===== src/rtl/parking_pkg.sv =====
// Shared types, default constants and the hex-to-7-segment helper for the parking keypad front end.
package parking_pkg;

    typedef enum logic [1:0] {
        ST_IDLE        = 2'd0,
        ST_ENTRY       = 2'd1,
        ST_WAIT_RESULT = 2'd2,
        ST_LOCKOUT     = 2'd3
    } state_t;

    localparam int DEF_DEBOUNCE_CYCLES = 4;
    localparam int DEF_TIMEOUT_CYCLES  = 20;
    localparam int DEF_MAX_ATTEMPTS    = 3;
    localparam int DEF_LOCKOUT_CYCLES  = 50;

    // Active-high segments ordered {g,f,e,d,c,b,a}.
    function automatic logic [6:0] hex_to_seg(input logic [3:0] hex);
        logic [6:0] seg;
        seg = 7'b0000000;
        case (hex)
            4'h0: seg = 7'b0111111;
            4'h1: seg = 7'b0000110;
            4'h2: seg = 7'b1011011;
            4'h3: seg = 7'b1001111;
            4'h4: seg = 7'b1100110;
            4'h5: seg = 7'b1101101;
            4'h6: seg = 7'b1111101;
            4'h7: seg = 7'b0000111;
            4'h8: seg = 7'b1111111;
            4'h9: seg = 7'b1101111;
            4'ha: seg = 7'b1110111;
            4'hb: seg = 7'b1111100;
            4'hc: seg = 7'b0111001;
            4'hd: seg = 7'b1011110;
            4'he: seg = 7'b1111001;
            4'hf: seg = 7'b1110001;
            default: seg = 7'b0000000;
        endcase
        return seg;
    endfunction

endpackage


===== src/rtl/parking_keypad_entry_if.sv =====
// Code hand-off between the keypad front end (master) and the parking controller (slave).
// password_valid is a one-cycle strobe qualifying password_input; the controller answers
// later with a one-cycle result_valid strobe, and result_ok is meaningful only in that cycle.
interface parking_keypad_entry_if;
    logic [3:0] password_input;
    logic       password_valid;
    logic       result_valid;
    logic       result_ok;

    modport master (
        output password_input,
        output password_valid,
        input  result_valid,
        input  result_ok
    );

    modport slave (
        input  password_input,
        input  password_valid,
        output result_valid,
        output result_ok
    );
endinterface


===== src/rtl/keypad_debouncer.sv =====
// Single-key debouncer: one press pulse after DEBOUNCE_CYCLES consecutive high samples,
// re-armed only once the raw contact has been sampled low.
module keypad_debouncer #(
    parameter int DEBOUNCE_CYCLES = 4
) (
    input  logic clock,
    input  logic reset,
    input  logic raw,
    output logic press
);
    localparam int CW = $clog2(DEBOUNCE_CYCLES + 1);
    localparam logic [CW-1:0] CNT_MAX  = CW'(DEBOUNCE_CYCLES);
    localparam logic [CW-1:0] CNT_FIRE = CW'(DEBOUNCE_CYCLES - 1);

    logic [CW-1:0] cnt;

    // The count saturates at CNT_MAX, so CNT_FIRE is crossed once per high period.
    always_ff @(posedge clock) begin
        if (reset) begin
            cnt   <= '0;
            press <= 1'b0;
        end else if (raw) begin
            if (cnt != CNT_MAX) cnt <= cnt + 1'b1;
            press <= (cnt == CNT_FIRE);
        end else begin
            cnt   <= '0;
            press <= 1'b0;
        end
    end
endmodule


===== src/rtl/parking_keypad_entry.sv =====
// Driver-side keypad front end: session start, code entry, verdict wait, timeout and lockout.
// Optional macro PARKING_KEYPAD_ECHO_EN adds a registered 7-segment echo of the entered code.
module parking_keypad_entry
    import parking_pkg::*;
#(
    parameter int DEBOUNCE_CYCLES = DEF_DEBOUNCE_CYCLES,
    parameter int TIMEOUT_CYCLES  = DEF_TIMEOUT_CYCLES,
    parameter int MAX_ATTEMPTS    = DEF_MAX_ATTEMPTS,
    parameter int LOCKOUT_CYCLES  = DEF_LOCKOUT_CYCLES
) (
    input  logic        clock,
    input  logic        reset,
    input  logic        entrance_sensor,
    input  logic        key_raw,
    input  logic [3:0]  key_value,
    input  logic        enter_raw,
    input  logic        clear_raw,
    parking_keypad_entry_if.master bus,
    output logic        prompt,
    output logic        locked,
    output logic        entry_timeout,
    output logic [1:0]  attempts_left,
`ifdef PARKING_KEYPAD_ECHO_EN
    output logic [6:0]  echo_display,
`endif
    output state_t      state_dbg
);
    localparam int TW = $clog2(TIMEOUT_CYCLES + 1);
    localparam int LW = $clog2(LOCKOUT_CYCLES + 1);
    localparam logic [TW-1:0] TIMER_LAST = TW'(TIMEOUT_CYCLES - 1);
    localparam logic [LW-1:0] LOCK_LAST  = LW'(LOCKOUT_CYCLES - 1);
    localparam logic [1:0]    ATT_MAX    = 2'(MAX_ATTEMPTS);

    state_t        state;
    logic [3:0]    code;
    logic          digit_seen;
    logic [TW-1:0] timer;
    logic [LW-1:0] lock_cnt;
    logic          digit_press, enter_press, clear_press;

    keypad_debouncer #(.DEBOUNCE_CYCLES(DEBOUNCE_CYCLES)) u_digit_db (
        .clock(clock), .reset(reset), .raw(key_raw),   .press(digit_press));
    keypad_debouncer #(.DEBOUNCE_CYCLES(DEBOUNCE_CYCLES)) u_enter_db (
        .clock(clock), .reset(reset), .raw(enter_raw), .press(enter_press));
    keypad_debouncer #(.DEBOUNCE_CYCLES(DEBOUNCE_CYCLES)) u_clear_db (
        .clock(clock), .reset(reset), .raw(clear_raw), .press(clear_press));

    assign state_dbg = state;

    always_ff @(posedge clock) begin
        if (reset) begin
            state              <= ST_IDLE;
            code               <= 4'd0;
            digit_seen         <= 1'b0;
            timer              <= '0;
            lock_cnt           <= '0;
            bus.password_input <= 4'd0;
            bus.password_valid <= 1'b0;
            prompt             <= 1'b0;
            locked             <= 1'b0;
            entry_timeout      <= 1'b0;
            attempts_left      <= ATT_MAX;
        end else begin
            bus.password_valid <= 1'b0;
            entry_timeout      <= 1'b0;
            case (state)
                ST_IDLE: begin
                    if (entrance_sensor) begin
                        state      <= ST_ENTRY;
                        prompt     <= 1'b1;
                        code       <= 4'd0;
                        digit_seen <= 1'b0;
                        timer      <= '0;
                    end
                end
                ST_ENTRY: begin
                    // Priority clear > enter > digit; lower presses in the same cycle are lost.
                    if (clear_press) begin
                        code       <= 4'd0;
                        digit_seen <= 1'b0;
                        timer      <= '0;
                    end else if (enter_press) begin
                        timer <= '0;
                        if (digit_seen) begin
                            bus.password_input <= code;
                            bus.password_valid <= 1'b1;
                            state              <= ST_WAIT_RESULT;
                            prompt             <= 1'b0;
                        end
                    end else if (digit_press) begin
                        code       <= key_value;
                        digit_seen <= 1'b1;
                        timer      <= '0;
                    end else if (timer == TIMER_LAST) begin
                        state         <= ST_IDLE;
                        prompt        <= 1'b0;
                        entry_timeout <= 1'b1;
                        attempts_left <= ATT_MAX;
                        timer         <= '0;
                    end else begin
                        timer <= timer + 1'b1;
                    end
                end
                ST_WAIT_RESULT: begin
                    if (bus.result_valid) begin
                        bus.password_input <= 4'd0;
                        timer              <= '0;
                        if (bus.result_ok) begin
                            state         <= ST_IDLE;
                            attempts_left <= ATT_MAX;
                        end else if (attempts_left > 2'd1) begin
                            attempts_left <= attempts_left - 2'd1;
                            state         <= ST_ENTRY;
                            prompt        <= 1'b1;
                            code          <= 4'd0;
                            digit_seen    <= 1'b0;
                        end else begin
                            attempts_left <= 2'd0;
                            state         <= ST_LOCKOUT;
                            locked        <= 1'b1;
                            lock_cnt      <= '0;
                        end
                    end else if (timer == TIMER_LAST) begin
                        state              <= ST_IDLE;
                        bus.password_input <= 4'd0;
                        entry_timeout      <= 1'b1;
                        attempts_left      <= ATT_MAX;
                        timer              <= '0;
                    end else begin
                        timer <= timer + 1'b1;
                    end
                end
                ST_LOCKOUT: begin
                    if (lock_cnt == LOCK_LAST) begin
                        state         <= ST_IDLE;
                        locked        <= 1'b0;
                        attempts_left <= ATT_MAX;
                        lock_cnt      <= '0;
                    end else begin
                        lock_cnt <= lock_cnt + 1'b1;
                    end
                end
                default: state <= ST_IDLE;
            endcase
        end
    end

`ifdef PARKING_KEYPAD_ECHO_EN
    always_ff @(posedge clock) begin
        if (reset)
            echo_display <= 7'd0;
        else if (state == ST_ENTRY && digit_seen)
            echo_display <= hex_to_seg(code);
        else
            echo_display <= 7'd0;
    end
`endif

endmodule


===== src/flat_wrapper.sv =====
// flat-port wrapper written by rule: the top's interface ports become plain ports
module parking_keypad_entry_flat import parking_pkg::*;
#(
    parameter int DEBOUNCE_CYCLES = DEF_DEBOUNCE_CYCLES,
    parameter int TIMEOUT_CYCLES  = DEF_TIMEOUT_CYCLES,
    parameter int MAX_ATTEMPTS    = DEF_MAX_ATTEMPTS,
    parameter int LOCKOUT_CYCLES  = DEF_LOCKOUT_CYCLES
)
  (clock, reset, entrance_sensor, key_raw, key_value, enter_raw, clear_raw, prompt, locked, entry_timeout, attempts_left, state_dbg, bus_password_input, bus_password_valid, bus_result_valid, bus_result_ok);
  parking_keypad_entry_if bus_i ();
  input  logic clock;
  input  logic reset;
  input  logic entrance_sensor;
  input  logic key_raw;
  input  logic [3:0] key_value;
  input  logic enter_raw;
  input  logic clear_raw;
  output logic prompt;
  output logic locked;
  output logic entry_timeout;
  output logic [1:0] attempts_left;
  output state_t state_dbg;
  output wire logic [$bits(bus_i.password_input)-1:0] bus_password_input;
  output wire logic [$bits(bus_i.password_valid)-1:0] bus_password_valid;
  input wire logic [$bits(bus_i.result_valid)-1:0] bus_result_valid;
  input wire logic [$bits(bus_i.result_ok)-1:0] bus_result_ok;
  assign bus_password_input = bus_i.password_input;
  assign bus_password_valid = bus_i.password_valid;
  assign bus_i.result_valid = bus_result_valid;
  assign bus_i.result_ok = bus_result_ok;
  parking_keypad_entry #(.DEBOUNCE_CYCLES(DEBOUNCE_CYCLES), .TIMEOUT_CYCLES(TIMEOUT_CYCLES), .MAX_ATTEMPTS(MAX_ATTEMPTS), .LOCKOUT_CYCLES(LOCKOUT_CYCLES)) u_core (.clock(clock), .reset(reset), .entrance_sensor(entrance_sensor), .key_raw(key_raw), .key_value(key_value), .enter_raw(enter_raw), .clear_raw(clear_raw), .bus(bus_i), .prompt(prompt), .locked(locked), .entry_timeout(entry_timeout), .attempts_left(attempts_left), .state_dbg(state_dbg));
endmodule

===== config.mk =====
export PLATFORM = ihp-sg13g2
export DESIGN_NAME = parking_keypad_entry_flat
export DESIGN_NICKNAME = d
export VERILOG_FILES = /design/src/rtl/parking_pkg.sv /design/src/rtl/parking_keypad_entry_if.sv /design/src/rtl/keypad_debouncer.sv /design/src/rtl/parking_keypad_entry.sv /design/src/flat_wrapper.sv
export SDC_FILE = /design/constraint.sdc
export NUM_CORES = 1
export LEC_CHECK = 0
export BUFFER_PORTS_ARGS = -buffer_cell sg13g2_buf_2
export CAP_MARGIN = 30
export CORE_MARGIN = 24
export CORE_UTILIZATION = 35
export CTS_CLUSTER_SIZE = 6
export DETAILED_ROUTE_END_ITERATION = 8
export PLACE_DENSITY = 0.53
export SYNTH_ARGS = -nofsm -noshare
export SYNTH_HDL_FRONTEND = slang
export SYNTH_SLANG_ARGS = --single-unit

===== constraint.sdc =====
create_clock -name clock -period 1 [get_ports clock]
set_clock_uncertainty 0.1 [all_clocks]
set_input_delay 0.15 -clock clock [delete_from_list [all_inputs] [get_ports clock]]
set_output_delay 0.15 -clock clock [all_outputs]
set_load 0.005 [all_outputs]

==> results of run 1 <==
## sequential cells by signal, indices dropped and copies added, names as in the netlist
name and count:
u_core.attempts_left 2, u_core.bus.password_input 4, u_core.bus.password_valid 1, u_core.code 4, u_core.digit_seen 1, u_core.entry_timeout 1, u_core.lock_cnt 6, u_core.locked 1
u_core.prompt 1, u_core.state_dbg 2, u_core.timer 5, u_core.u_clear_db.cnt 3, u_core.u_clear_db.press 1, u_core.u_digit_db.cnt 3, u_core.u_digit_db.press 1, u_core.u_enter_db.cnt 3
u_core.u_enter_db.press 1
## where the power goes
| part | internal [mW] | switching [mW] | total, mW |
|---|---|---|---|
| Sequential | 2.18 | 0.0139 | 2.20 |
| Combinational | 0.106 | 0.112 | 0.218 |
| Clock | 0.408 | 0.379 | 0.787 |
| Total | 2.70 | 0.505 | 3.20 |
## metrics by stage
step	area [µm²]	TNS, ps	cells	setup WS, ps	hold slack [ps]
2_1_floorplan	4060	-78.8	262	-12.6	125
3_3_place_gp	4730	-2310	348	-112	170
3_5_place_dp	4730	-2440	348	-128	173
4_1_cts	5170	-690	376	-79.7	20.5
5_1_grt	5300	-2510	382	-190	11.3
6_report	5300	-906	382	-77.2	27.6
## critical path, delay by kind of cell, from the launching register on
kind / cells / cell delay (ps)
flops: 1 / 190
simple gates: 3 / 240
mux: 1 / 220
buf+inv: 1 / 100
compound gates: 1 / 100
## Yosys cell counts
cell type,instances
nor4_1,1
and2_1,13
nor3_1,18
xnor2_1,4
a21o_1,7
nand2b_1,9
nand4_1,3
nand2b_2,1
nand3b_1,2
mux2_2,5
mux2_1,1
tiehi,1
nand3_1,5
nor4_2,1
or2_1,2
buf_8,2
o21ai_1,12
a21oi_2,1
nor2b_2,1
a22oi_1,2
nor2b_1,12
nor2_1,22
dfrbpq_1,40
a21oi_1,17
and4_1,1
inv_1,6
or4_1,1
mux4_1,1
buf_1,3
nor2_2,1
nand2_1,21
and3_1,2
xor2_1,5
## final cells by class
class,count,share of cell area [%]
tie,40,5.48
multi-input combinational,171,35.5
timing repair buffer,109,17.8
clock buffer,16,3.42
sequential,40,37.1
inverter,6,0.616
## final timing paths
| path | from | cells past startpoint | endpoint |
|---|---|---|---|
| min | enter_raw | 3 | u_core.u_enter_db.cnt[1]$_SDFFE_PP0P_ |
| min reg2reg | u_core.u_clear_db.cnt[2]$_SDFFE_PP0P_ | 1 | u_core.u_clear_db.press$_SDFF_PP0_ |
| max reg2reg | u_core.timer[1]$_SDFFE_PP0P_ | 6 | u_core.state_dbg[0]$_SDFFE_PP0P_ |
| max | u_core.timer[1]$_SDFFE_PP0P_ | 6 | u_core.state_dbg[0]$_SDFFE_PP0P_ |
## per-layer routing
metal	vias up	share of wire (%)	track usage, %
Metal1	1075	-	-
Metal2	796	56	10.9
Metal3	17	43	7.07
Metal4	0	1.5	0
Metal5	-	0	0
## placed cells by master, fill, tap and decap left out, drive strengths merged
| cell type | instances |
|---|---|
| buf | 125 |
| tiehi | 40 |
| dfrbpq | 40 |
| nor2 | 23 |
| nand2 | 21 |
| nor3 | 18 |
| a21oi | 18 |
| and2 | 13 |
| nor2b | 13 |
| o21ai | 12 |
| nand2b | 10 |
| a21o | 7 |
| inv | 6 |
| mux2 | 6 |
| nand3 | 5 |
| xor2 | 5 |
| xnor2 | 4 |
| nand4 | 3 |
| or2 | 2 |
| nand3b | 2 |
| nor4 | 2 |
| a22oi | 2 |
| and3 | 2 |
| or4 | 1 |
| mux4 | 1 |
| and4 | 1 |
## cells by family after synthesis
logic type             Yosys count
other                            1
XOR/XNOR                         9
buffers and inverters           11
multiplexers                     7
AO/OA/AOI/OAI                   39
flip-flops                      40
AND/OR/NAND/NOR                116
## what timing repair did
item | CTS | global route
gates cloned | 0 | 0
pin swaps | 24 | 29
setup endpoints to repair | 27 | 27
resized for setup | 33 | 23
setup buffers | 14 | 7
==> key figures, run 1 <==
Setup path
  – CP startpoint kind: flip-flop
  – CP Capture Type: flip-flop
  – Worst path slowest cell: mux4_1
  – Critical path arrival: 1090 ps
  – Worst path required time: 1020 ps
  – CP max FO: 2
  – Max incr delay on CP: 220 ps
  – FF-to-FF setup slack: -80 ps
  – Setup CP Type: reg -> reg
  – Cells along the critical path: nand3_1, buf_2, nor2b_2, o21ai_1, mux4_1, and2_1

STA
  – Fin. Hold Viols: 0
  – Final period demand of the worst path: 1080 ps
  – Fmax: 0.928 GHz
  – Rel. slew slack: 93.5%
  – Fin worst setup slack: -77.2 ps
  – Worst-margin pin slew: 162 ps
  – Tcrit/Tclk final: 108%
  – Final setup vio count: 24
  – Max-fanout violation count: 0
  – RSZ-0062 raised after global routing: true
  – Number of slew-limit violations in the final report: 0

Routing
  – Initial drt markers: 96
  – WL per Instance: 19.2 µm
  – Number of vias per cell: 4.94
  – DRT Metal2 WL: 4.10 mm
  – 1st-pass router iterations: 4
  – Routed via count: 1888
  – DR DRC count: 0
  – Final WL: 7.33 mm
  – Remaining antenna violation count after routing: 0
  – Metal3 routed WL: 3.12 mm
  – Metal4 wire len: 111 µm

Floorplanning
  – Starting density of the core: 37.0%
  – Std-Cell Rows: 26
  – Total I/O pin count: 24
  – Tapcell Cnt: 0
  – Area of the core: 10200 µm²
  – DIE HEIGHT: 152 µm
  – Die Area: 23100 µm²
  – Die W: 152 µm

Global routing
  – First-pass GRT wire length: 11.7 mm
  – Antenna violations before repair: 0
  – Grt ovf: 0
  – Number of global-route vias before repair: 1975
  – Largest net degree at the start of global routing: 9
  – Total Routing Usage GR: 4.38%

Pwr
  – PnR Total Power: 3.20 mW
  – Leakage power: 328 nW
  – Power per cell area: 604 nW/µm²
  – IR drop worst, VDD: 5.13 mV

Synth
  – Seq/Total Area, Yosys: 51.9%
  – Simple-Gate Fraction of Synth Area: 27.3%
  – Yosys reg bits: 40
  – Yosys cell types: 33
  – Post-synthesis mux area share: 4.13%
  – Synth Cell Area: 3770 µm²
  – Top cell type's share of synthesized area: 51.9%
  – Syn_area_per_cell: 16.9 µm²
  – Xor/xnor share of the synthesized area: 3.46%
  – Largest family of logic cells by synthesized area: simple AND/OR/NAND/NOR gates
  – Post-synthesis compound-gate area fraction: 10.3%
  – Mapped Cells: 223
  – Synth area leader: dfrbpq_1
  – Ranking of synthesized cells by area: dfrbpq_1, nor3_1, nor2_1, a21oi_1, nand2_1
  – Yosys warning total: 1

CTS
  – Skew-Pair Late Insertion Delay: 230 ps
  – Hold buffer count at CTS: 0
  – Clock sink count: 40
  – Root buffer cell: buf_4
  – CTS max path bufs: 2
  – TritonCTS clock tree: built
  – CTS clk-pin slew, worst paths: 40 ps
  – CTS H-tree lvls: 3
  – Number of CTS-inserted buffers: 9

Cells and area
  – Utilization after layout: 52.0%
  – Layout cell share with drive strength beyond 1: 27.5%
  – NumNets Final: 389
  – Filler cells: 607
  – P&R area growth vs syn: 40.5%
  – Area taken by flip-flops and latches: 1970 µm²
  – Multi-input gate area: 1880 µm²
  – ANT cells: 0

Placed design
  – Port Buffer Count: 23
  – HPWL after DPL: 5.43 mm
  – GP Congestion: 0.479

Worst hold path
  – HP Class: in -> reg

Status
  – Outcome: complete, but fails checks
  – Failing checks: setup timing

Job
  – MaxCap Viol Count: 0
Note: power is estimated with default switching activity, not from simulation.
==> inputs of run 2 (changes only) <==
PLACE_DENSITY = 0.51   (was 0.53)
clock period = 1.39 ns   (was 1 ns; I/O delays follow)
==> run 2 against run 1 <==
  * The flow now finishes without violations
  * Via count decreased by 14%
  * Register-to-register slack improved by 250 ps
  * First-iteration DRC count decreased by 28%
  * Clock power decreased by 38%
  * Non-clock buffer count decreased by 75
  * Core utilization decreased by 8.8 points
  * Count of clock-buffer cells in the layout decreased by 7
  * Design area decreased by 17%
  * Total power decreased by 32%
==> key figures, run 2 (synthesis gave the netlist of run 1 again) <==
Setup path
  – CP max FO: 8
  – CP Buf/Inv Count: 1
  – Critical path arrival: 1230 ps
  – RR Startpoint: u_core.state_dbg[0]$_SDFFE_PP0P_
  – Max incr delay on CP: 290 ps
  – Worst path slowest cell: dfrbpq_1
  – CP startpoint kind: flip-flop
  – Setup crit start: u_core.state_dbg[0]$_SDFFE_PP0P_
  – CP Capture Type: flip-flop
  – Top delay family on crit path: flip-flops
  – Cells along the critical path: buf_1, a21o_1, nand4_1, xor2_1, nor2_1
  – Worst path required time: 1400 ps
  – Setup CP Type: reg -> reg

Routing
  – Routed via count: 1622
  – Final WL: 6.39 mm
  – DR DRC count: 0
  – Number of vias per cell: 5.41
  – Initial drt markers: 69
  – Remaining antenna violation count after routing: 0
  – 1st-pass router iterations: 4
  – WL per Instance: 21.3 µm

Pwr
  – Int Power: 1.86 mW
  – Switching power total: 0.327 mW
  – Clk pwr share: 22.3%
  – IR drop worst, VDD: 3.90 mV
  – Combinational group share of total power: 5.2%
  – Switching share of power: 15.0%
  – Leakage power: 368 nW
  – Power per cell area: 495 nW/µm²
  – Flop pwr share: 72.5%

STA
  – Number of slew-limit violations in the final report: 0
  – Tcrit/Tclk final: 87.8%
  – Max-fanout violation count: 0
  – Fin. Hold Viols: 0
  – Worst Hold Slack: 80.5 ps
  – Rel. slew slack: 87.5%
  – Sum Neg Setup Slack: 0 ps
  – Worst-margin pin slew: 313 ps
  – RSZ-0062 raised after global routing: false
  – Final period demand of the worst path: 1220 ps
  – Final setup vio count: 0
  – Fmax: 0.820 GHz

Placed design
  – Port Buffer Count: 23
  – HPWL after DPL: 5.01 mm
  – GP Congestion: 0.489

Floorplanning
  – Starting density of the core: 37.0%
  – Die W: 152 µm
  – Std-Cell Rows: 26
  – DIE HEIGHT: 152 µm
  – Area of the core: 10200 µm²
  – Die Area: 23100 µm²
  – Total I/O pin count: 24
  – Tapcell Cnt: 0

CTS
  – TritonCTS clock tree: built
  – Hold buffer count at CTS: 0
  – Root buffer cell: buf_4
  – CTS resizes: 0
  – Post-CTS Setup Repair Bufs: 0
  – Skew-Pair Late Insertion Delay: 230 ps
  – CTS clk-pin slew, worst paths: 40 ps
  – CTS max path bufs: 2
  – Number of CTS-inserted buffers: 9
  – CTS H-tree lvls: 3
  – Clock sink count: 40

Cells and area
  – NumNets Final: 314
  – Largest register FFs: 6
  – Commonest non-fill, non-tap cells in the layout: dfrbpq_1, tiehi, buf_2
  – Largest register by flop count: u_core.lock_cnt
  – P&R area growth vs syn: 16.8%
  – Leading registers by flop count: u_core.lock_cnt (6), u_core.timer (5)
  – ANT cells: 0
  – Filler cells: 664
  – Layout cell share with drive strength beyond 1: 14.3%

Global routing
  – Total Routing Usage GR: 4.09%
  – Largest net degree at the start of global routing: 9
  – Number of global-route vias before repair: 1812
  – Grt ovf: 0
  – First-pass GRT wire length: 10.6 mm
  – Antenna violations before repair: 0

Status
  – Outcome: finished clean

Worst hold path
  – HP Class: in -> reg
  – Worst Min Path Start: key_raw

Job
  – MaxCap Viol Count: 0
run 2: cell count changes in the layout (fill, tap and decap cells not counted), sizes merged:
| cell | previous run | this run |
|---|---|---|
| buf | 125 | 43 |
run 2: final timing paths:
path	end	slack (ps)	cells past startpoint
min	u_core.u_digit_db.cnt[1]$_SDFFE_PP0P_	80	3
max reg2reg	u_core.lock_cnt[3]$_SDFFE_PP0P_	170	5
max	u_core.lock_cnt[3]$_SDFFE_PP0P_	170	5
min reg2reg	u_core.u_clear_db.press$_SDFF_PP0_	180	1
run 2: tightest hold or removal path, cell delays in order:
cell and delay (ps):
buf_2 60, nand2_1 70, nor2_1 50
run 2: area by class of cell:
type / instances / area, µm² / area share (%)
Sequential cell: 40 / 1960 / 44.4
Inverter: 6 / 32.7 / 0.741
Clock buffer: 9 / 131 / 2.96
Tie cell: 40 / 290 / 6.58
Multi-Input combinational cell: 171 / 1710 / 38.7
Timing Repair Buffer: 34 / 290 / 6.58
run 2: metal layers:
layer	share of wire (%)	global-route usage (%)	vias to the layer above	wire [µm]
Metal1	-	-	910	-
Metal2	52	9.44	694	3310
Metal3	47	7.07	16	2980
Metal4	1.4	0.0967	2	89
Metal5	0.094	0	-	6
run 2: power by group through the flow:
stage          combinational [mW]  sequential [mW]  clock [mW]
3_3_place_gp                0.113             1.60           0
2_1_floorplan              0.0833             1.60           0
3_5_place_dp                0.113             1.60           0
4_1_cts                     0.113             1.58       0.510
6_report                    0.113             1.58       0.487
5_1_grt                     0.129             1.58       0.564
run 2: metrics by stage:
stage          util (%)  setup slack, ps  power, mW  instances  cell area [µm²]
3_3_place_gp       42.0              148       1.72        291             4280
4_1_cts            43.3              158       2.21        300             4410
5_1_grt            43.3             31.0       2.28        300             4410
2_1_floorplan         -              302       1.68        262             4060
6_report           43.3              170       2.18        300             4410
3_5_place_dp       42.0              121       1.71        291             4280
==> inputs of run 3 (changes only) <==
CELL_PAD_IN_SITES_DETAIL_PLACEMENT = 1   (was default)
CELL_PAD_IN_SITES_GLOBAL_PLACEMENT = 1   (was default)
CORE_MARGIN = default   (was 24)
PLACE_DENSITY = 0.61   (was 0.51)
==> run 3 against run 2 <==
  * Flip-flop and latch count stayed put
  * Via count is 1.2% lower
  * Wire length up 2.1%
  * Core utilization fell by 1.5 points
  * Clock power grew 0.8%
  * Global-route usage up 0.96 points
  * Cell count is 0.67% lower
  * Worst hold slack gained 10 ps
  * Count of clock-buffer cells in the layout unchanged
  * Non-clock buffer count down 2
  * Total power grew 0.19%
  * Sequential power barely moved
==> key figures, run 3 (synthesis gave the netlist of run 1 again) <==
Status
  – Outcome: finished clean

CTS
  – CTS max path bufs: 2
  – CTS clk-pin slew, worst paths: 40 ps
  – Root buffer cell: buf_4
  – Clock sink count: 40
  – TritonCTS clock tree: built
  – Skew-Pair Late Insertion Delay: 220 ps
  – Post-CTS Setup Repair Bufs: 0
  – Number of CTS-inserted buffers: 9
  – CTS H-tree lvls: 3

Setup path
  – Critical path arrival: 1260 ps
  – Setup CP Type: reg -> reg
  – FF-to-FF setup slack: 140 ps
  – RR Startpoint: u_core.state_dbg[0]$_SDFFE_PP0P_
  – CP max FO: 8
  – Worst reg2reg endpoint: u_core.attempts_left[1]$_SDFFE_PP1P_
  – Worst path required time: 1410 ps
  – CP Capture Type: flip-flop
  – CP startpoint kind: flip-flop
  – R2R depth: 6

Routing
  – Remaining antenna violation count after routing: 0
  – Routed via count: 1603
  – Number of vias per cell: 5.38
  – DRT Metal2 WL: 3.57 mm
  – Final WL: 6.52 mm
  – WL per Instance: 21.9 µm
  – Initial drt markers: 80
  – Metal4 wire len: 31 µm
  – 1st-pass router iterations: 3
  – Metal3 routed WL: 2.92 mm
  – DR DRC count: 0

STA
  – RSZ-0062 raised after global routing: false
  – Worst-margin pin slew: 305 ps
  – Rel. slew slack: 87.8%
  – Final period demand of the worst path: 1250 ps
  – Max-fanout violation count: 0
  – Tcrit/Tclk final: 89.8%
  – Number of slew-limit violations in the final report: 0
  – Worst Hold Slack: 91.0 ps
  – Fin. Hold Viols: 0
  – Final setup vio count: 0
  – Sum Neg Setup Slack: 0 ps
  – Fmax: 0.801 GHz
  – Fin worst setup slack: 141 ps

Cells and area
  – Commonest non-fill, non-tap cells in the layout: dfrbpq_1, tiehi, buf_2
  – Layout cell share with drive strength beyond 1: 15.1%
  – Leading registers by flop count: u_core.lock_cnt (6), u_core.timer (5)
  – Largest register FFs: 6
  – P&R area growth vs syn: 16.6%
  – Filler cells: 750
  – ANT cells: 0
  – NumNets Final: 312
  – Utilization after layout: 41.8%
  – Largest register by flop count: u_core.lock_cnt

Floorplanning
  – Tapcell Cnt: 0
  – Total I/O pin count: 24
  – Area of the core: 10500 µm²
  – Std-Cell Rows: 27
  – Die Area: 19300 µm²
  – Die W: 139 µm
  – Starting density of the core: 35.8%
  – DIE HEIGHT: 139 µm

Placed design
  – Worst slack at placement: 125 ps
  – GP Congestion: 0.461
  – HPWL after DPL: 5.05 mm
  – Port Buffer Count: 23

Job
  – MaxCap Viol Count: 0

Global routing
  – Total Routing Usage GR: 5.05%
  – Grt ovf: 0
  – Largest net degree at the start of global routing: 9
  – Number of global-route vias before repair: 1816
  – Antenna violations before repair: 0
  – First-pass GRT wire length: 10.8 mm

Pwr
  – Int Power: 1.86 mW
  – Flop pwr share: 72.3%
  – IR drop worst, VDD: 4.22 mV
  – Clk pwr share: 22.4%
  – Leakage power: 372 nW
  – Power per cell area: 497 nW/µm²
  – Combinational group share of total power: 5.2%
  – Switching share of power: 15.1%
  – Switching power total: 0.331 mW

Worst hold path
  – HP Class: in -> reg
  – Worst Min Path Start: enter_raw
  – Hold Path End: u_core.u_enter_db.cnt[2]$_SDFFE_PP0P_
  – Hold Path Cell Cnt: 3
run 3: cell count changes in the layout (fill, tap and decap cells not counted):
cell,delta
buf_1,-3
nor2_2,+1
buf_2,+1
nor2_1,-1
run 3: per-layer routing:
layer / track usage, % / share of wire (%) / up-vias
Metal1: - / - / 902
Metal2: 12.8 / 55 / 697
Metal3: 7.97 / 45 / 4
Metal4: 0 / 0.48 / 0
Metal5: 0 / 0 / -
run 3: cell type report:
cell class | instances | area, µm² | share of cell area [%]
sequential | 40 | 1960 | 44.5
clock buffer | 9 | 131 | 2.97
multi-input combinational | 171 | 1710 | 38.8
timing repair buffer | 32 | 278 | 6.31
inverter | 6 | 32.7 | 0.742
tie | 40 | 290 | 6.60
run 3: worst max-delay path, stage by stage, from the launching register on:
cell      delay [ps]
dfrbpq_1         250
buf_2            150
nand2b_1         120
nand2b_1         160
o21ai_1          110
nand4_1          140
and2_1           110
run 3: worst max-delay path by stage:
stage                                                 from                                   endpoint  slack (ps)  depth (start not counted)
after CTS                 u_core.state_dbg[1]$_SDFFE_PP0P_            u_core.lock_cnt[5]$_SDFFE_PP0P_         120                          5
after global routing      u_core.state_dbg[0]$_SDFFE_PP0P_  u_core.bus.password_input[3]$_SDFFE_PP0P_           7                          5
after detailed placement                  bus_result_valid                u_core.code[2]$_SDFFE_PP0P_         120                          6
after global placement                    bus_result_valid                u_core.code[0]$_SDFFE_PP0P_         130                          6
final                     u_core.state_dbg[0]$_SDFFE_PP0P_       u_core.attempts_left[1]$_SDFFE_PP1P_         140                          6
after floorplan                           bus_result_valid             u_core.digit_seen$_SDFFE_PP0P_         300                          5
run 3: power groups by stage:
stage	Combinational (mW)	Clock [mW]	Sequential [mW]
finish	0.115	0.491	1.58
global route	0.131	0.562	1.58
CTS	0.115	0.517	1.58
detailed placement	0.115	0	1.60
global placement	0.115	0	1.60
floorplan	0.0833	0	1.60
run 3: through the flow:
step	total power, mW	cell area (µm²)	std cells
after floorplan	1.68	4060	262
after global placement	1.72	4270	289
after detailed placement	1.72	4270	289
after CTS	2.21	4400	298
after global routing	2.28	4400	298
final	2.19	4400	298
run 3: repair_timing:
item                       CTS  global route
setup endpoints to repair    0             2
hold buffers                 0             0
resized for setup            0             1
